The PDK used here is IHP SG13G2 with a modified .lib file: the timing, capacitance and power values were changed, while the .lef, .gds and wire RC files are unchanged. All results below are for the modified .lib, and differ from what the original PDK gives.

File: config.mk
export PLATFORM = ihp-sg13g2
export DESIGN_NAME = pkt_writer
export DESIGN_NICKNAME = d
export VERILOG_FILES = /design/src/rtl/pkt_writer_pkg.sv /design/src/rtl/pkt_writer_addr_gen.sv /design/src/rtl/pkt_writer.sv
export SDC_FILE = /design/constraint.sdc
export NUM_CORES = 1
export LEC_CHECK = 0
export ABC_AREA = 1
export BUFFER_PORTS_ARGS = -buffer_cell sg13g2_buf_2
export CAP_MARGIN = 0
export CELL_PAD_IN_SITES_DETAIL_PLACEMENT = 1
export CELL_PAD_IN_SITES_GLOBAL_PLACEMENT = 2
export CORE_AREA = 25 25 211 287
export DETAILED_ROUTE_END_ITERATION = 10
export DIE_AREA = 0 0 236 312
export LIB_FILES = /design/modified/sg13g2_stdcell_typ_1p20V_25C.lib
export PLACE_DENSITY = 0.84
export SETUP_SLACK_MARGIN = 0.3
export SKIP_CTS_REPAIR_TIMING = 1
export SYNTH_ARGS = -nofsm -noshare
export SYNTH_HDL_FRONTEND = slang
export SYNTH_HIERARCHICAL = 1
export SYNTH_SLANG_ARGS = --single-unit
export TNS_END_PERCENT = 100
File: constraint.sdc
create_clock -name clk -period 3.3 [get_ports clk]
set_input_delay 0.66 -clock clk [delete_from_list [all_inputs] [get_ports clk]]
set_output_delay 0.66 -clock clk [all_outputs]
set_load 0.005 [all_outputs]
File: src/rtl/pkt_writer_pkg.sv
// Shared types and constants for the packet capture writer and its register bank.
package pkt_writer_pkg;

    // Encoding matches control[1:0] as published by the register bank.
    typedef enum logic [1:0] {
        ST_IDLE    = 2'b00,
        ST_CAPTURE = 2'b01,
        ST_DONE    = 2'b10,
        ST_ERROR   = 2'b11
    } state_t;

    localparam int CTRL_START_BIT = 2;

    localparam int REG_CONTROL       = 0;
    localparam int REG_PKT_BEGIN     = 1;
    localparam int REG_PKT_END       = 2;
    localparam int REG_WRITE_ADDRESS = 3;

endpackage

File: src/rtl/pkt_writer_addr_gen.sv
// Write pointer for the capture buffer: increment, limit compare, optional ring wrap.
// PKT_WRITER_WRAP_EN selects ring-buffer mode; otherwise reaching the limit reports full.
module pkt_writer_addr_gen #(
    parameter int N = 32
) (
    input  logic         clk,
    input  logic         reset,
    input  logic         load,
    input  logic         advance,
    input  logic         sop_mark,
    input  logic [N-1:0] base_address,
    input  logic [N-1:0] limit_address,
    output logic [N-1:0] ptr_eff,
    output logic         full,
    output logic         overwrite
);
`ifdef PKT_WRITER_WRAP_EN
    localparam bit WRAP = 1'b1;
`else
    localparam bit WRAP = 1'b0;
`endif

    logic [N-1:0] pointer;
    logic [N-1:0] pkt_start;
    logic [N-1:0] ptr_inc;
    logic         wrap_hit;
    logic         wrapped_q;
    logic         ovw_q;
    logic         ovw_hit;

    assign ptr_inc  = pointer + N'(N / 8);
    assign wrap_hit = ptr_inc >= limit_address;
    // ptr_eff is the address a word accepted this cycle will be written to.
    assign ptr_eff  = !advance ? pointer : ((WRAP && wrap_hit) ? base_address : ptr_inc);
    assign full     = advance && wrap_hit && !WRAP;
    assign ovw_hit  = wrapped_q && advance && (pointer == pkt_start);
    assign overwrite = ovw_q || ovw_hit;

    always_ff @(posedge clk) begin
        if (reset) begin
            pointer   <= '0;
            pkt_start <= '0;
            wrapped_q <= 1'b0;
            ovw_q     <= 1'b0;
        end else if (load) begin
            pointer   <= base_address;
            pkt_start <= base_address;
            wrapped_q <= 1'b0;
            ovw_q     <= 1'b0;
        end else begin
            pointer <= ptr_eff;
            if (sop_mark) begin
                pkt_start <= ptr_eff;
                wrapped_q <= 1'b0;
                ovw_q     <= 1'b0;
            end else begin
                if (advance && wrap_hit && WRAP) wrapped_q <= 1'b1;
                if (ovw_hit) ovw_q <= 1'b1;
            end
        end
    end

endmodule

File: src/rtl/pkt_writer.sv
// Avalon-MM write master storing captured packet words into the SDRAM buffer.
// Optional ring-buffer mode via PKT_WRITER_WRAP_EN (see pkt_writer_addr_gen).
//
// state      | meaning
// -----------+------------------------------------------------------------
// ST_IDLE    | waiting for a start rising edge
// ST_CAPTURE | accepting stream words and writing them to SDRAM
// ST_DONE    | eop word committed; hold until start drops
// ST_ERROR   | bad limits, buffer full, overlong packet or ring overwrite
module pkt_writer
    import pkt_writer_pkg::*;
#(
    parameter int N             = 32,
    parameter int MAX_PKT_WORDS = 512
) (
    input  logic                                      clk,
    input  logic                                      reset,
    input  logic                                      start,
    input  logic [N-1:0]                              base_address,
    input  logic [N-1:0]                              limit_address,
    output logic [1:0]                                state,
    output logic [N-1:0]                              bytes_written,
    input  logic [N-1:0]                              in_data,
    input  logic                                      in_valid,
    input  logic                                      in_sop,
    input  logic                                      in_eop,
    input  logic [((N/8) > 1 ? $clog2(N/8) : 1)-1:0]  in_empty,
    output logic                                      in_ready,
    output logic [N-1:0]                              avm_address,
    output logic                                      avm_write,
    output logic [N-1:0]                              avm_writedata,
    output logic [N/8-1:0]                            avm_byteenable,
    input  logic                                      avm_waitrequest
);
    localparam int BYTES = N / 8;
    localparam int CW    = $clog2(MAX_PKT_WORDS + 1);
    localparam logic [BYTES-1:0] BE_ALL = '1;

    state_t          state_q, state_d;
    logic            start_q;
    logic            in_pkt;
    logic            avm_eop;
    logic [CW-1:0]   wcnt;
    logic [N-1:0]    ptr_eff;
    logic            full;
    logic            overwrite;
    logic            arm, complete, accept, keep, cnt_over;
    logic [BYTES-1:0] be_mask;

    function automatic logic [N-1:0] popcount(input logic [BYTES-1:0] v);
        logic [N-1:0] c;
        c = '0;
        for (int i = 0; i < BYTES; i++) c = c + N'(v[i]);
        return c;
    endfunction

    assign state    = state_q;
    assign complete = avm_write && !avm_waitrequest;
    assign in_ready = (state_q == ST_CAPTURE) && (!avm_write || !avm_waitrequest);
    assign accept   = in_valid && in_ready;
    // Words before the first sop are consumed but never written.
    assign keep     = accept && (in_sop || in_pkt);
    assign arm      = (state_q == ST_IDLE) && start && !start_q;
    assign cnt_over = keep && !in_sop && (wcnt == CW'(MAX_PKT_WORDS));
    assign be_mask  = BE_ALL >> in_empty;

    pkt_writer_addr_gen #(.N(N)) u_addr_gen (
        .clk           (clk),
        .reset         (reset),
        .load          (arm),
        .advance       (complete),
        .sop_mark      (keep && in_sop),
        .base_address  (base_address),
        .limit_address (limit_address),
        .ptr_eff       (ptr_eff),
        .full          (full),
        .overwrite     (overwrite)
    );

    always_ff @(posedge clk) begin
        if (reset) state_q <= ST_IDLE;
        else       state_q <= state_d;
    end

    always_comb begin
        state_d = state_q;
        unique case (state_q)
            ST_IDLE: begin
                if (arm) state_d = (limit_address <= base_address) ? ST_ERROR : ST_CAPTURE;
            end
            ST_CAPTURE: begin
                if (complete && avm_eop)                    state_d = overwrite ? ST_ERROR : ST_DONE;
                else if (complete && full)                  state_d = ST_ERROR;
                else if (!start && (!avm_write || complete)) state_d = ST_IDLE;
                else if (cnt_over)                          state_d = ST_ERROR;
            end
            ST_DONE, ST_ERROR: begin
                if (!start) state_d = ST_IDLE;
            end
            default: state_d = ST_IDLE;
        endcase
    end

    always_ff @(posedge clk) begin
        if (reset) begin
            start_q        <= 1'b0;
            in_pkt         <= 1'b0;
            wcnt           <= '0;
            bytes_written  <= '0;
            avm_write      <= 1'b0;
            avm_address    <= '0;
            avm_writedata  <= '0;
            avm_byteenable <= '0;
            avm_eop        <= 1'b0;
        end else begin
            start_q <= start;
            if (arm) begin
                bytes_written <= '0;
                in_pkt        <= 1'b0;
            end
            if (complete) begin
                bytes_written <= bytes_written + popcount(avm_byteenable);
                avm_write     <= 1'b0;
            end
            if (accept) begin
                if (in_sop) begin
                    in_pkt <= !in_eop;
                    wcnt   <= CW'(1);
                end else if (in_pkt) begin
                    in_pkt <= !in_eop;
                    wcnt   <= wcnt + 1'b1;
                end
            end
            if (keep && state_d == ST_CAPTURE) begin
                avm_write      <= 1'b1;
                avm_address    <= ptr_eff;
                avm_writedata  <= in_data;
                avm_byteenable <= in_eop ? be_mask : BE_ALL;
                avm_eop        <= in_eop;
            end
            // Leaving capture only happens with no write stalled, so this never breaks a hold.
            if (state_d != ST_CAPTURE) avm_write <= 1'b0;
        end
    end

endmodule

File: ihp-sg13g2_excerpts/config.mk
# From ihp-sg13g2/config.mk (excerpt)
# The design's config.mk overrides what is set with ?=.
export DONT_USE_CELLS += \
sg13g2_lgcp_1 \
sg13g2_sighold \
sg13g2_slgcp_1 \
sg13g2_dfrbp_2
export MIN_ROUTING_LAYER    ?= Metal2
export MAX_ROUTING_LAYER    ?= Metal5
File: ihp-sg13g2_excerpts/tech.lef
# From ihp-sg13g2/lef/sg13g2_tech.lef (excerpt)
LAYER Metal2
  TYPE ROUTING ;
  DIRECTION VERTICAL ;
  PITCH 0.48 ;
  WIDTH 0.20 ;
END Metal2
LAYER Metal3
  TYPE ROUTING ;
  DIRECTION HORIZONTAL ;
  PITCH 0.42 ;
  WIDTH 0.20 ;
END Metal3
LAYER Metal4
  TYPE ROUTING ;
  DIRECTION VERTICAL ;
  PITCH 0.48 ;
  WIDTH 0.20 ;
END Metal4
LAYER Metal5
  TYPE ROUTING ;
  DIRECTION HORIZONTAL ;
  PITCH 0.42 ;
  WIDTH 0.20 ;
END Metal5
# From ihp-sg13g2/lef/sg13g2_stdcell.lef (excerpt)
SITE CoreSite
  CLASS CORE ;
  SIZE 0.48 BY 3.78 ;
END CoreSite
File: ihp-sg13g2_excerpts/setRC.tcl
# From ihp-sg13g2/setRC.tcl (excerpt)
# Resistance in kohm and capacitance in pF, per um of wire. Final timing uses extracted values instead.
set_layer_rc -layer Metal2 -resistance 2.53519E-03 -capacitance 1.69121E-04
set_layer_rc -layer Metal3 -resistance 1.54329E-03 -capacitance 1.82832E-04
set_layer_rc -layer Metal4 -resistance 6.31424E-04 -capacitance 1.66454E-04
set_layer_rc -layer Metal5 -resistance 6.84051E-04 -capacitance 8.57431E-05
set_wire_rc -signal -resistance 2.07259E-03 -capacitance 1.73072E-04
set_wire_rc -clock -resistance 2.48603E-03 -capacitance 1.44812E-04
File: ihp-sg13g2_excerpts/modified/cells.lib
/* modified .lib: these are not the original PDK's values */
/* An excerpt, not the whole library; the values are the modified ones that the flow read. It holds,
   for a selection of cell families, the type with the most instances after synthesis of run 1. Some
   cells of the worst setup path after synthesis of run 1 are included. Some of that path's arcs
   have their delay table, with only the index points near the path's slews and loads. The other
   tables are samples, cut to their first index points. Other cells, attributes and tables are
   omitted. */
/* /design/modified/sg13g2_stdcell_typ_1p20V_25C.lib (modified) */
library (sg13g2_stdcell_typ_1p20V_25C) {
  delay_model : table_lookup;
  capacitive_load_unit (1,pf);
  leakage_power_unit : "1pW";
  time_unit : "1ns";
  voltage_unit : "1V";
  input_threshold_pct_fall : 50;
  input_threshold_pct_rise : 50;
  nom_voltage : 1.2;
  output_threshold_pct_fall : 50;
  output_threshold_pct_rise : 50;
  slew_lower_threshold_pct_fall : 20;
  slew_lower_threshold_pct_rise : 20;
  slew_upper_threshold_pct_fall : 80;
  slew_upper_threshold_pct_rise : 80;
  power_lut_template (POWER_7x7ds1) {
    variable_1 : input_transition_time;
    variable_2 : total_output_net_capacitance;
  }
  lu_table_template (TIMING_DELAY_7x7ds1) {
    variable_1 : input_net_transition;
    variable_2 : total_output_net_capacitance;
  }
  power_lut_template (passive_POWER_7x1ds1) {
    variable_1 : input_transition_time;
  }
  cell (sg13g2_a21oi_1) {
    area : 9.072;
    cell_leakage_power : 171.716;
    pin (Y) {
      direction : "output";
      function : "!((A1*A2)+B1)";
      timing () {
        related_pin : "A2";
        timing_sense : negative_unate;
        timing_type : combinational;
        cell_fall (TIMING_DELAY_7x7ds1) {
          index_1 ("0.0186, 0.0966, 0.174");
          index_2 ("0.001, 0.0234, 0.039");
          values ( \
            "0.0441637, 0.139625, 0.204276", \
            "0.0732505, 0.177339, 0.242525", \
            "0.0923705, 0.210002, 0.277813" \
          );
        }
      }
      internal_power () {
        related_pin : "B1";
        rise_power (POWER_7x7ds1) {
          index_1 ("0.0186, 0.0966");
          index_2 ("0.001, 0.0234, 0.039");
          values ( \
            "0.00306464, 0.00367611, 0.0036197", \
            "0.00298341, 0.00333601, 0.00340165" \
          );
        }
      }
    }
    pin (A1) {
      direction : "input";
      capacitance : 0.00340573;
    }
    pin (A2) {
      direction : "input";
      capacitance : 0.00344592;
    }
    pin (B1) {
      direction : "input";
      capacitance : 0.00325247;
    }
  }
  cell (sg13g2_and2_1) {
    area : 9.072;
    cell_leakage_power : 385.308;
    pin (X) {
      direction : "output";
      function : "(A*B)";
      timing () {
        related_pin : "A";
        timing_sense : positive_unate;
        timing_type : combinational;
        cell_rise (TIMING_DELAY_7x7ds1) {
          index_1 ("0.0186, 0.0966, 0.174");
          index_2 ("0.001, 0.0234");
          values ( \
            "0.0689494, 0.140485", \
            "0.102427, 0.174975", \
            "0.124395, 0.197803" \
          );
        }
      }
    }
    pin (A) {
      direction : "input";
      capacitance : 0.0021866;
    }
    pin (B) {
      direction : "input";
      capacitance : 0.00218106;
    }
  }
  cell (sg13g2_buf_1) {
    area : 7.2576;
    cell_leakage_power : 201.88;
    pin (X) {
      direction : "output";
      function : "A";
    }
    pin (A) {
      direction : "input";
      capacitance : 0.00187861;
    }
  }
  cell (sg13g2_buf_4) {
    area : 14.5152;
    pin (X) {
      direction : "output";
      function : "A";
      timing () {
        related_pin : "A";
        timing_sense : positive_unate;
        timing_type : combinational;
        cell_fall (TIMING_DELAY_7x7ds1) {
          index_1 ("0.0186, 0.0966");
          index_2 ("0.001, 0.0936, 0.156");
          values ( \
            "0.063069, 0.127912, 0.16368", \
            "0.100844, 0.166706, 0.202631" \
          );
        }
      }
    }
    pin (A) {
      direction : "input";
      capacitance : 0.00307278;
    }
  }
  cell (sg13g2_dfrbpq_1) {
    area : 48.9888;
    cell_leakage_power : 1169.08;
    pin (Q) {
      direction : "output";
      function : "IQ";
      timing () {
        related_pin : "CLK";
        timing_sense : non_unate;
        timing_type : rising_edge;
        cell_rise (TIMING_DELAY_7x7ds1) {
          index_1 ("0.0186, 0.0966");
          index_2 ("0.001, 0.0234, 0.039");
          values ( \
            "0.198516, 0.281376, 0.336387", \
            "0.246231, 0.329822, 0.38498" \
          );
        }
      }
    }
    pin (CLK) {
      direction : "input";
      capacitance : 0.00243732;
      internal_power () {
        rise_power (passive_POWER_7x1ds1) {
          index_1 ("0.0186, 0.0966, 0.174");
          values ( \
            "0.0128143, 0.0123662, 0.0123968" \
          );
        }
      }
    }
    pin (D) {
      direction : "input";
      capacitance : 0.00124927;
    }
    pin (RESET_B) {
      direction : "input";
      capacitance : 0.00447626;
    }
    ff (IQ,IQN) {
      clear : "RESET_B'";
      clocked_on : "CLK";
      next_state : "D";
    }
  }
  cell (sg13g2_inv_1) {
    area : 5.4432;
    cell_leakage_power : 95.7649;
    pin (Y) {
      direction : "output";
      function : "!(A)";
      timing () {
        related_pin : "A";
        timing_sense : negative_unate;
        timing_type : combinational;
        cell_rise (TIMING_DELAY_7x7ds1) {
          index_1 ("0.0186, 0.0966");
          index_2 ("0.001, 0.0234, 0.039");
          values ( \
            "0.0158348, 0.0653706, 0.0986655", \
            "0.0306717, 0.0980818, 0.132703" \
          );
        }
      }
    }
    pin (A) {
      direction : "input";
      capacitance : 0.00255203;
    }
  }
  cell (sg13g2_nand2_1) {
    area : 7.2576;
    cell_leakage_power : 214.488;
    pin (Y) {
      direction : "output";
      function : "!(A*B)";
    }
    pin (A) {
      direction : "input";
      capacitance : 0.00253962;
    }
    pin (B) {
      direction : "input";
      capacitance : 0.00262075;
    }
  }
  cell (sg13g2_nand3_1) {
    area : 9.072;
    pin (Y) {
      direction : "output";
      function : "!(A*B*C)";
      timing () {
        related_pin : "A";
        timing_sense : negative_unate;
        timing_type : combinational;
        cell_fall (TIMING_DELAY_7x7ds1) {
          index_1 ("0.0186, 0.0966");
          index_2 ("0.001, 0.0234, 0.039");
          values ( \
            "0.0417331, 0.171231, 0.259641", \
            "0.0659496, 0.206227, 0.29514" \
          );
        }
      }
    }
    pin (A) {
      direction : "input";
      capacitance : 0.0025342;
    }
    pin (B) {
      direction : "input";
      capacitance : 0.00264835;
    }
    pin (C) {
      direction : "input";
      capacitance : 0.00262167;
    }
  }
  cell (sg13g2_nor2_1) {
    area : 7.2576;
    cell_leakage_power : 213.943;
    pin (Y) {
      direction : "output";
      function : "!(A+B)";
      internal_power () {
        related_pin : "B";
        rise_power (POWER_7x7ds1) {
          index_1 ("0.0186, 0.0966, 0.174");
          index_2 ("0.001, 0.0234, 0.039");
          values ( \
            "0.00255497, 0.00303285, 0.00303571", \
            "0.00245955, 0.00274313, 0.00278376", \
            "0.0026358, 0.00271783, 0.00273961" \
          );
        }
      }
    }
    pin (A) {
      direction : "input";
      capacitance : 0.00337515;
    }
    pin (B) {
      direction : "input";
      capacitance : 0.00324016;
    }
  }
  cell (sg13g2_nor2b_2) {
    area : 12.7008;
    pin (Y) {
      direction : "output";
      function : "!(A+!B_N)";
      timing () {
        related_pin : "A";
        timing_sense : negative_unate;
        timing_type : combinational;
        cell_fall (TIMING_DELAY_7x7ds1) {
          index_1 ("0.0186, 0.0966");
          index_2 ("0.001, 0.0468");
          values ( \
            "0.0148386, 0.0563968", \
            "0.0290787, 0.0905849" \
          );
        }
      }
    }
    pin (A) {
      direction : "input";
      capacitance : 0.00629553;
    }
    pin (B_N) {
      direction : "input";
      capacitance : 0.00297532;
    }
  }
  cell (sg13g2_o21ai_1) {
    area : 9.072;
    cell_leakage_power : 244.415;
    pin (Y) {
      direction : "output";
      function : "!((A1+A2)*B1)";
      timing () {
        related_pin : "A2";
        timing_sense : negative_unate;
        timing_type : combinational;
        cell_rise (TIMING_DELAY_7x7ds1) {
          index_1 ("0.0186, 0.0966");
          index_2 ("0.001, 0.0234, 0.039");
          values ( \
            "0.0391841, 0.144964, 0.216903", \
            "0.0588913, 0.168835, 0.24101" \
          );
        }
      }
    }
    pin (A1) {
      direction : "input";
      capacitance : 0.00421444;
    }
    pin (A2) {
      direction : "input";
      capacitance : 0.00417575;
    }
    pin (B1) {
      direction : "input";
      capacitance : 0.00401204;
    }
  }
  cell (sg13g2_tiehi) {
    area : 7.2576;
    cell_leakage_power : 128.326;
    pin (L_HI) {
      direction : "output";
      function : "1";
    }
  }
  cell (sg13g2_xnor2_1) {
    area : 14.5152;
    cell_leakage_power : 494.708;
    pin (Y) {
      direction : "output";
      function : "!(A^B)";
      timing () {
        related_pin : "A";
        timing_sense : non_unate;
        timing_type : combinational;
        cell_rise (TIMING_DELAY_7x7ds1) {
          index_1 ("0.0186, 0.0966");
          index_2 ("0.001, 0.0234, 0.039");
          values ( \
            "0.0516763, 0.177094, 0.26253", \
            "0.0778409, 0.207654, 0.293435" \
          );
        }
      }
    }
    pin (A) {
      direction : "input";
      capacitance : 0.00460987;
    }
    pin (B) {
      direction : "input";
      capacitance : 0.00417241;
    }
  }
}
Results with the modified .lib:
======== The excerpt's cells in the synthesized netlist of run 1 ========
cells by type
  cell                           count  area (um^2)
  inv_1                          238    1295.5
  nor2_1                         181    1313.6
  a21oi_1                        178    1614.8
  dfrbpq_1                       148    7250.3
  o21ai_1                        142    1288.2
  nand2_1                        57     413.7
  buf_1                          49     355.6
  nand3_1                        25     226.8
  xnor2_1                        8      116.1
  and2_1                         6      54.4
  nor2b_2                        3      38.1
  buf_4                          2      29.0
  tiehi                          2      14.5
  types not in the excerpt (19)  199    2118.4
  total                          1238   16129.2

======== Worst setup path after synthesis of run 1, arc by arc ========
OpenSTA, ideal clock, no wires.
launch
  kind .................................... flip-flop to flip-flop
  launch clock arrival .................... 0.0000 ns
arcs
  cell            timing arc  edge in and out  slew at the input (ns)  load (pF)  arc delay (ns)  output arrival (ns)
  dfrbpq_1        CLK -> Q    rise -> rise     0.0000                  0.0072     0.2101          0.2101
  buf_8           A -> X      rise -> rise     0.0522                  0.0194     0.0802          0.2903
  nand2_2         B -> Y      rise -> fall     0.0250                  0.0117     0.0560          0.3463
  nor3_2          C -> Y      fall -> rise     0.0528                  0.0144     0.0871          0.4334
  nand3_1         A -> Y      rise -> fall     0.0952                  0.0110     0.1281          0.5615
  nor3_2          C -> Y      fall -> rise     0.1160                  0.0092     0.0830          0.6445
  nand3_1         A -> Y      rise -> fall     0.0792                  0.0102     0.1169          0.7614
  nor3_2          C -> Y      fall -> rise     0.1080                  0.0059     0.0700          0.8314
  nand3_1         A -> Y      rise -> fall     0.0641                  0.0029     0.0676          0.8991
  buf_4           A -> X      fall -> fall     0.0542                  0.0192     0.0932          0.9923
  nor3_2          C -> Y      fall -> rise     0.0311                  0.0135     0.0790          1.0712
  nand3_1         A -> Y      rise -> fall     0.0892                  0.0123     0.1340          1.2052
  (+11 left out)  n/a         n/a              n/a                     n/a        n/a             n/a
  nor2b_2         A -> Y      rise -> fall     0.0338                  0.0025     0.0191          1.9712
  inv_1           A -> Y      fall -> rise     0.0182                  0.0035     0.0213          1.9924
  a21oi_1         A2 -> Y     rise -> fall     0.0172                  0.0074     0.0707          2.0631
  o21ai_1         A2 -> Y     fall -> rise     0.0657                  0.0076     0.0832          2.1464
  nor2_1          B -> Y      rise -> fall     0.0778                  0.0031     0.0332          2.1795
  nor3_1          C -> Y      fall -> rise     0.0228                  0.0066     0.0790          2.2585
  nor3_1          A -> Y      rise -> fall     0.0910                  0.0050     0.0506          2.3092
  nand2_1         A -> Y      fall -> rise     0.0330                  0.0019     0.0279          2.3370
  buf_1           A -> X      rise -> rise     0.0276                  0.0204     0.1117          2.4487
  buf_1           A -> X      rise -> rise     0.0929                  0.0288     0.1644          2.6131
  buf_1           A -> X      rise -> rise     0.1271                  0.0350     0.1920          2.8051
  a21oi_1         A2 -> Y     rise -> fall     0.1523                  0.0013     0.0883          2.8934
end of the path
  arrival ................................. 2.8934 ns
  data required time ...................... 3.1390 ns
  path slack .............................. 0.2456 ns

Results with the modified .lib:
==> qor.txt, run 1 <==
Status - complete, but fails checks
Failing checks - max-fanout violations
Hold WS - 0.328 ns
Number of buffers created by CTS - 49
Yosys cell types - 32
Post-layout net count - 1,809
Total Routing Usage GR - 8.03%
Largest net degree at the start of global routing - 17
Share of layout cells above drive strength 1 - 21.1%
Initial DRC Count - 423
Slowest cell on the critical path - dfrbpq_2
First-pass GRT wire length - 67,000 um
DP Wirelength - 36,900 um
Final setup fails - 0
Ys Warns - 4
Yosys top cell by area - dfrbpq_1
Worst Setup End Kind - flop
Final hold vios - 0
Die width - 236 um
Die area - 0.0736 mm^2
Hold wc startpoint - avm_address[18]
Total negative setup slack - 0 ns
Drc violations - 0
RSZ-0062 raised after global routing - true
Worst-path fanout max - 8
Prevailing post-synth register cell - dfrbpq_1
Worst relative slew slack - 80.4%
FP Rows - 68
Metal3 WL post-DR - 17,400 um
Total grt overflow - 0
Tcrit/Tclk final - 95.8%
Clock Latency Late Sink - 0.35 ns
Sink Count - 148
Synth top cells by count - inv_1, nor2_1, a21oi_1
Power per cell area - 255 mW/mm^2
Post-Route WL - 45,200 um
Initial Util - 33.9%
Initial antenna violation count - 0
ANT cells - 0
Metal2 wire length - 26,900 um
RePlAce Congestion - 0.549
Seq cells post-synth - 148
Critical path class - reg -> reg
Via count - 9,107
Worst-Margin Slew - 0.491 ns
Most frequent cell after synthesis - inv_1
Pre-CTS WS - -0.131 ns
Routed len/inst - 26.4 um
Startpoint types - flop
Via density - 5.31
Tap cells - 0
Skew final - 0.00610 ns
CP top delay family - simple AND/OR/NAND/NOR gates
Synth Cell Area - 0.0161 mm^2
First-pass DRT Iterations - 4
Lkg Pwr - 3390 nW
CTS Root Cell - buf_8
Crit path arrival time - 3.36 ns
CP Data Required Time - 3.50 ns
Crit path buffers/inverters - 5
H-Tree Depth - 5
Ports - 209
Count of pins over their slew limit - 0
Synth area leaders - dfrbpq_1, a21oi_1, nor2_1
WL Metal4 - 874 um
CTS tree - built
FILL cells - 3,504
Die Height - 312 um
Vias in the first global route - 9,410
Fin crit period - 3.16 ns
Max stage delay on crit path - 0.25 ns
Most used cell, CP - nor3_2
Core Region - 0.0476 mm^2
Max-fanout violation count - 1
Port Buf Inserts - 208
Worst Hold Class - reg -> reg
Post-route worst setup slack - 0.139 ns
Syn_area_per_cell - 13.0 um^2
Max-cap violations - 0
Antenna-violating nets left - 0
Worst r2r src - u_addr_gen/pointer[3]
Worst Setup SP - u_addr_gen/pointer[3]
Post-synthesis instance total - 1,238
CTS Buffer Depth - 3
Fmax achieved - 0.316 GHz
Post-synth top area share - 45.0%
Peak VDD IR - 6.36 mV
Sequential area share after synthesis - 45.0%
Clock-pin slew on the worst setup and hold paths - 0.03 ns
Layout area overhead - 35.9%
[per-stage QoR]
| step | power [mW] | instances | cell area (um^2) | utilization [%] |
|---|---|---|---|---|
| 2_1_floorplan | 3.21 | 1384 | 17200 | - |
| 3_3_place_gp | 3.37 | 1628 | 19300 | 40.5 |
| 3_5_place_dp | 3.38 | 1628 | 19300 | 40.5 |
| 4_1_cts | 5.59 | 1689 | 20900 | 43.8 |
| 5_1_grt | 5.76 | 1714 | 21900 | 46.0 |
| 6_report | 5.58 | 1714 | 21900 | 46.0 |
[flip-flops by register name, indices dropped and copies added, names as in the netlist]
name and count:
in_pkt 1, avm_address 32, wcnt 10, start_q 1, avm_byteenable 4, avm_eop 1, u_addr_gen/pointer 32, bytes_written 32
avm_writedata 32, avm_write 1, state 2
[final cells by class]
cell class	count	area (um^2)	share of cell area [%]
clock buffer	49	1500	6.86
clock inverter	12	65.3	0.298
inverter	241	1330	6.05
multi-input combinational	793	7230	33.0
sequential	148	7260	33.1
tie	149	1080	4.93
timing repair buffer	322	3450	15.8
[routing by layer]
| layer | vias to the layer above | GRT usage, % | share of wire, % |
|---|---|---|---|
| Metal4 | 0 | 0.105 | 1.9 |
| Metal3 | 103 | 11.3 | 39 |
| Metal5 | - | 0 | 0 |
| Metal1 | 4904 | - | - |
| Metal2 | 4100 | 21.8 | 60 |
[cell usage in the layout (no fill, tap or decap)]
cell type	instances
buf_4	2
xnor2_1	8
buf_16	28
nor2_1	175
nor2b_1	32
buf_8	49
nor4_1	7
o21ai_1	142
dfrbpq_1	145
nand3b_1	2
inv_1	249
a21o_1	1
inv_4	2
nand4_1	8
nor3_1	57
tielo	1
and4_1	1
nand3_1	25
and2_1	6
tiehi	148
nor3_2	24
xor2_1	4
dfrbpq_2	3
nand2_1	52
a22oi_1	22
buf_2	212
and3_1	3
inv_2	2
nor2_2	15
a21oi_1	170
nand2_2	11
nor2b_2	3
buf_1	80
nand2b_1	15
a21oi_2	10
[path summary, 6_finish.rpt]
check                                   endpoint  slack, ns  cells after the start
worst max-delay path            avm_writedata[7]       0.14                     33
worst min-delay path             avm_address[18]       0.33                      2
worst max register to register  avm_writedata[7]       0.14                     33
worst min register to register   avm_address[18]       0.33                      2
[cell families after synthesis]
| logic type | synth area share (%) |
|---|---|
| AOI/OAI and AO/OA | 19.7 |
| DFF | 45.0 |
| xor gates and xnor gates | 1.08 |
| and+or+nand+nor | 23.2 |
| other | 0.135 |
| buffers and inverters | 10.9 |
[tightest hold or removal path: stages (launching register included)]
cell	delay (ns)
dfrbpq_1	0.22
inv_1	0.03
a21oi_1	0.04
[where the power goes]
part           switching (mW)  internal [mW]
Sequential             0.0251           2.90
Clock                   0.611           1.59
Combinational           0.271          0.182
No activity file was read; power rests on OpenSTA's default activity.
==> run 2: changes to the inputs <==
Settings changed: CTS_BUF_LIST from default to sg13g2_buf_8, SETUP_SLACK_MARGIN 0.3 to default.
Results with the modified .lib:
==> run 2 against run 1 <==
  * The flow still finishes with violations (max-fanout violations)
  * Clock-buffer cell count unchanged
  * Combinational power decreased by 2%
  * Design area shrank 4.5%
  * Global-route usage hardly changed
  * Sequential share of layout area is 1.6 points higher
  * Die area stayed put
  * Non-clock buffer count is 11 lower
==> qor.txt, run 2 (synthesized netlist as in run 1, its figures left out) <==
Status - complete, but fails checks (unchanged)
Failing checks - max-fanout violations (unchanged)
Initial antenna violation count - 0 (unchanged)
Worst Setup End Kind - flop (unchanged)
Most frequent cells in the layout - inv_1, buf_2, nor2_1, a21oi_1, tiehi (unchanged)
WHS Endpoint - avm_writedata[24] (was avm_address[18])
Final setup fails - 0 (unchanged)
Total negative setup slack - 0 ns (unchanged)
Ports - 209 (unchanged)
Fmax achieved - 0.322 GHz (was 0.316 GHz)
Drc violations - 0 (unchanged)
Port Buf Inserts - 208 (unchanged)
Total Routing Usage GR - 8.06% (was 8.03%)
First-pass GRT wire length - 67,600 um (was 67,000 um)
CTS Root Cell - buf_8 (unchanged)
Critical path class - reg -> reg (unchanged)
Max-fanout violation count - 1 (unchanged)
RSZ-0062 raised after global routing - true (unchanged)
Worst relative slew slack - 80.1% (was 80.4%)
H-Tree Depth - 5 (unchanged)
CTS tree - built (unchanged)
Die area - 0.0736 mm^2 (unchanged)
Crit path arrival time - 3.25 ns (was 3.36 ns)
Max stage delay on crit path - 0.24 ns (was 0.25 ns)
Worst r2r src - u_addr_gen/pointer[3] (unchanged)
FP Rows - 68 (unchanged)
Initial DRC Count - 420 (was 423)
CP Data Required Time - 3.44 ns (was 3.50 ns)
ANT cells - 0 (unchanged)
Via count - 9,093 (was 9,107)
Hold wc startpoint - avm_writedata[24] (was avm_address[18])
Share of layout cells above drive strength 1 - 19.7% (was 21.1%)
Worst-path fanout max - 6 (was 8)
Total grt overflow - 0 (unchanged)
Lkg Pwr - 3460 nW (was 3390 nW)
Startpoint types - flop (unchanged)
Worst-Margin Slew - 0.499 ns (was 0.491 ns)
First-pass DRT Iterations - 4 (unchanged)
Worst Reg-to-Reg Cells - 33 (unchanged)
R2r endpoint - avm_writedata[14] (was avm_writedata[7])
Hold Path Depth - 2 (unchanged)
Die Height - 312 um (unchanged)
Power per cell area - 245 mW/mm^2 (was 255 mW/mm^2)
R2r setup slk - 0.20 ns (was 0.14 ns)
Slowest cell on the critical path - dfrbpq_2 (unchanged)
Number of buffers created by CTS - 49 (unchanged)
CTS Buffer Depth - 3 (unchanged)
Core Util, Final - 43.9% (was 46.0%)
Design Power - 5.13 mW (was 5.58 mW)
DP Wirelength - 37,400 um (was 36,900 um)
Tap cells - 0 (unchanged)
Count of pins over their slew limit - 0 (unchanged)
Vias in the first global route - 9,580 (was 9,410)
Sink Count - 148 (unchanged)
Skew final - 0.00935 ns (was 0.00610 ns)
Initial Util - 33.9% (unchanged)
RePlAce Congestion - 0.540 (was 0.549)
Max-cap violations - 0 (unchanged)
Clock-pin slew on the worst setup and hold paths - 0.03 ns (about the same)
Post-Route WL - 45,000 um (was 45,200 um)
Routed len/inst - 26.4 um (about the same)
Final hold vios - 0 (unchanged)
Layout area overhead - 29.7% (was 35.9%)
Most common cell after layout, fill and taps aside - inv_1 (unchanged)
Peak VDD IR - 4.21 mV (was 6.36 mV)
Via density - 5.34 (was 5.31)
Core Region - 0.0476 mm^2 (unchanged)
Die width - 236 um (unchanged)
Fin crit period - 3.10 ns (was 3.16 ns)
Worst Hold Class - reg -> reg (unchanged)
Hold WS - 0.328 ns (about the same)
Post-layout net count - 1,798 (was 1,809)
Tcrit/Tclk final - 94.1% (was 95.8%)
Most used cell, CP - nor3_2 (unchanged)
Clock Latency Late Sink - 0.30 ns (was 0.35 ns)
Antenna-violating nets left - 0 (unchanged)
Largest net degree at the start of global routing - 17 (unchanged)
==> run 2: cell type report <==
cell class	instances	area, um^2
Clock buffer	49	1160
Clock inverter	12	65.3
Tie cell	149	1080
Multi-Input combinational cell	793	7160
Sequential cell	148	7250
Fill cell	3640	26700
Timing Repair Buffer	311	2880
Inverter	241	1320
==> run 2: critical path, delay by kind of cell (launching register included) <==
family / cells / cell delay [ns]
flops: 1 / 0.24
simple gates: 24 / 2.08
buf+inv: 5 / 0.39
compound gates: 4 / 0.26
==> run 2: routing by layer <==
layer | routed length, um | global-route usage, %
Metal3 | 18000 | 11.6
Metal5 | 0 | 0
Metal2 | 26400 | 21.5
Metal4 | 571 | 0.0702
==> run 2: how the worst max path moves through the flow <==
stage                           from                end  cells past startpoint
2_1_floorplan  u_addr_gen/pointer[2]     avm_address[0]                     34
3_3_place_gp        limit_address[1]    avm_address[22]                     42
3_5_place_dp   u_addr_gen/pointer[3]    avm_address[22]                     34
4_1_cts        u_addr_gen/pointer[3]    avm_address[22]                     34
5_1_grt        u_addr_gen/pointer[3]     avm_address[5]                     34
6_report       u_addr_gen/pointer[3]  avm_writedata[14]                     33
==> run 2: where the power goes <==
group          internal [mW]  total (mW)  switching, mW
sequential              2.90        2.92         0.0242
combinational          0.172       0.443          0.271
clock                   1.20        1.77          0.560
total                   4.27        5.13          0.855
==> run 2: metrics by stage <==
stage	cells	setup WS [ns]	instance area, um^2
final	1703	0.195	20900
after global routing	1703	-0.126	20900
after CTS	1690	-0.0366	20500
after detailed placement	1629	-0.0223	19300
after global placement	1629	0.0805	19300
after floorplan	1384	0.246	17200
==> run 3: changes to the inputs <==
Settings changed: BUFFER_PORTS_ARGS -buffer_cell sg13g2_buf_2 to -buffer_cell sg13g2_buf_4.
Results with the modified .lib:
==> run 3 against run 2 <==
  * The flow still finishes with violations (max-fanout violations)
  * Design area rose by 7.8%
  * Sequential share of layout area fell by 2.5 points
  * Register-to-register slack got worse by 0.09 ns
  * Global-route usage barely moved
  * Critical endpoint is now avm_address[27]
  * Routed wire length rose by 0.26%
  * Clock skew barely moved
  * Total power rose by 0.53%
  * Clock-buffer cell count did not move
==> qor.txt, run 3 (synthesized netlist as in run 1, its figures left out) <==
Worst Reg-to-Reg Cells - 33 (unchanged)
RePlAce Congestion - 0.541 (was 0.540)
CTS Root Cell - buf_8 (unchanged)
Most common cell after layout, fill and taps aside - inv_1 (unchanged)
Fmax achieved - 0.313 GHz (was 0.322 GHz)
FP Rows - 68 (unchanged)
Largest net degree at the start of global routing - 17 (unchanged)
Finished Cell Area - 0.0226 mm^2 (was 0.0209 mm^2)
Clock Latency Late Sink - 0.30 ns (about the same)
Crit path buffers/inverters - 5 (unchanged)
Worst r2r src - u_addr_gen/pointer[3] (unchanged)
Hold Path Depth - 2 (unchanged)
Worst Hold Class - reg -> reg (unchanged)
Vias in the first global route - 9,530 (was 9,580)
Peak VDD IR - 2.58 mV (was 4.21 mV)
R2r setup slk - 0.11 ns (was 0.20 ns)
Initial antenna violation count - 0 (unchanged)
Lkg Pwr - 3310 nW (was 3460 nW)
Die Height - 312 um (unchanged)
Ports - 209 (unchanged)
R2r endpoint - avm_address[27] (was avm_writedata[14])
Count of pins over their slew limit - 0 (unchanged)
Final hold vios - 0 (unchanged)
WL Metal4 - 444 um (was 571 um)
Routed len/inst - 26.3 um (was 26.4 um)
Crit path arrival time - 3.34 ns (was 3.25 ns)
Tap cells - 0 (unchanged)
Total Routing Usage GR - 8.06% (about the same)
Worst-path fanout max - 8 (was 6)
Startpoint types - flop (unchanged)
CTS tree - built (unchanged)
Core Util, Final - 47.4% (was 43.9%)
CTS Buffer Depth - 3 (unchanged)
Worst relative slew slack - 79.5% (was 80.1%)
Hold wc startpoint - avm_address[23] (was avm_writedata[24])
CP Data Required Time - 3.45 ns (was 3.44 ns)
Share of layout cells above drive strength 1 - 19.8% (was 19.7%)
Skew final - 0.00944 ns (was 0.00935 ns)
Worst-Margin Slew - 0.513 ns (was 0.499 ns)
Worst Setup End Kind - flop (unchanged)
Die width - 236 um (unchanged)
Max-cap violations - 0 (unchanged)
Placed Cells incl. Taps - 1,626 (was 1,629)
Number of buffers created by CTS - 49 (unchanged)
Core Region - 0.0476 mm^2 (unchanged)
Max stage delay on crit path - 0.23 ns (was 0.24 ns)
Sink Count - 148 (unchanged)
Tcrit/Tclk final - 96.7% (was 94.1%)
Most frequent cells in the layout - inv_1, buf_4, nor2_1, a21oi_1, tiehi (was inv_1, buf_2, nor2_1, a21oi_1, tiehi)
Layout area overhead - 39.9% (was 29.7%)
Metal3 WL post-DR - 17,700 um (was 18,000 um)
First-pass GRT wire length - 67,700 um (was 67,600 um)
Finished Layout Cells - 1,718 (was 1,703)
Total negative setup slack - 0 ns (unchanged)
Max-fanout violation count - 1 (unchanged)
Initial DRC Count - 396 (was 420)
Post-layout net count - 1,813 (was 1,798)
Via count - 9,022 (was 9,093)
CP top delay family - simple AND/OR/NAND/NOR gates (unchanged)
Most used cell, CP - nor3_2 (unchanged)
RSZ-0062 raised after global routing - true (unchanged)
Critical path class - reg -> reg (unchanged)
Failing checks - max-fanout violations (unchanged)
Die area - 0.0736 mm^2 (unchanged)
Dpl cell area - 0.0204 mm^2 (was 0.0193 mm^2)
Post-Route WL - 45,100 um (was 45,000 um)
Port Buf Inserts - 208 (unchanged)
Drc violations - 0 (unchanged)
First-pass DRT Iterations - 5 (was 4)
Metal2 wire length - 27,000 um (was 26,400 um)
DP Wirelength - 37,700 um (was 37,400 um)
Fin crit period - 3.19 ns (was 3.10 ns)
Power per cell area - 229 mW/mm^2 (was 245 mW/mm^2)
H-Tree Depth - 5 (unchanged)
Status - complete, but fails checks (unchanged)
ANT cells - 0 (unchanged)
FILL cells - 3,517 (was 3,640)
Initial Util - 33.9% (unchanged)
Total grt overflow - 0 (unchanged)
Slowest cell on the critical path - dfrbpq_2 (unchanged)
Antenna-violating nets left - 0 (unchanged)
Final setup fails - 0 (unchanged)
WHS Endpoint - avm_address[23] (was avm_writedata[24])
Clock-pin slew on the worst setup and hold paths - 0.03 ns (about the same)
Via density - 5.25 (was 5.34)
-- run 3: cell types whose count changed in the layout (fill, tap and decap cells not counted) --
cell / before / now
inv_1: 250 / 249
a21oi_1: 176 / 175
buf_2: 218 / 4
buf_1: 76 / 92
nand2_1: 56 / 54
nor2_2: 11 / 12
inv_2: 1 / 2
buf_16: 0 / 12
nand2_2: 7 / 9
a21oi_2: 4 / 5
buf_4: 5 / 208
nor2_1: 179 / 178
buf_8: 61 / 59
-- run 3: layer usage --
metal   part of all wire, %  GRT usage [%]  vias to the layer above
Metal4                 0.98              0                        0
Metal3                   39           11.4                       86
Metal2                   60           21.8                     4008
Metal1                    -              -                     4928
Metal5                    0              0                        -
-- run 3: tightest hold or removal path, cell delays in order, from the launching register on --
cell,delay [ns]
dfrbpq_1,0.22
inv_1,0.03
a21oi_1,0.05
-- run 3: how the worst max path moves through the flow --
stage | slack (ns) | start | to | cells past startpoint
6_report | 0.11 | u_addr_gen/pointer[3] | avm_address[27] | 33
4_1_cts | -0.15 | u_addr_gen/pointer[3] | avm_address[16] | 33
5_1_grt | -0.15 | u_addr_gen/pointer[2] | avm_address[16] | 33
2_1_floorplan | 0.25 | u_addr_gen/pointer[2] | avm_address[0] | 34
3_5_place_dp | -0.11 | u_addr_gen/pointer[3] | avm_address[16] | 34
3_3_place_gp | 0.06 | u_addr_gen/pointer[3] | avm_address[13] | 34
-- run 3: through the flow --
stage	setup WS [ns]	hold slack (ns)	power, mW
3_5_place_dp	-0.108	0.326	3.42
3_3_place_gp	0.0550	0.321	3.41
4_1_cts	-0.147	0.336	5.17
6_report	0.108	0.331	5.16
2_1_floorplan	0.246	0.319	3.21
5_1_grt	-0.145	0.354	5.35
-- run 3: power breakdown --
group | total (mW) | internal (mW) | switching (mW)
combinational | 0.491 | 0.217 | 0.274
sequential | 2.92 | 2.90 | 0.0248
clock | 1.74 | 1.20 | 0.539
-- run 3: layout make-up --
cell class                      count  area, um^2  share of cell area (%)
Multi-Input combinational cell    793        7170                    31.8
Inverter                          241        1330                    5.88
Tie cell                          149        1080                    4.79
Sequential cell                   148        7250                    32.2
Clock buffer                       49        1160                    5.12
Timing Repair Buffer              326        4500                    20.0
Clock inverter                     12        65.3                   0.290
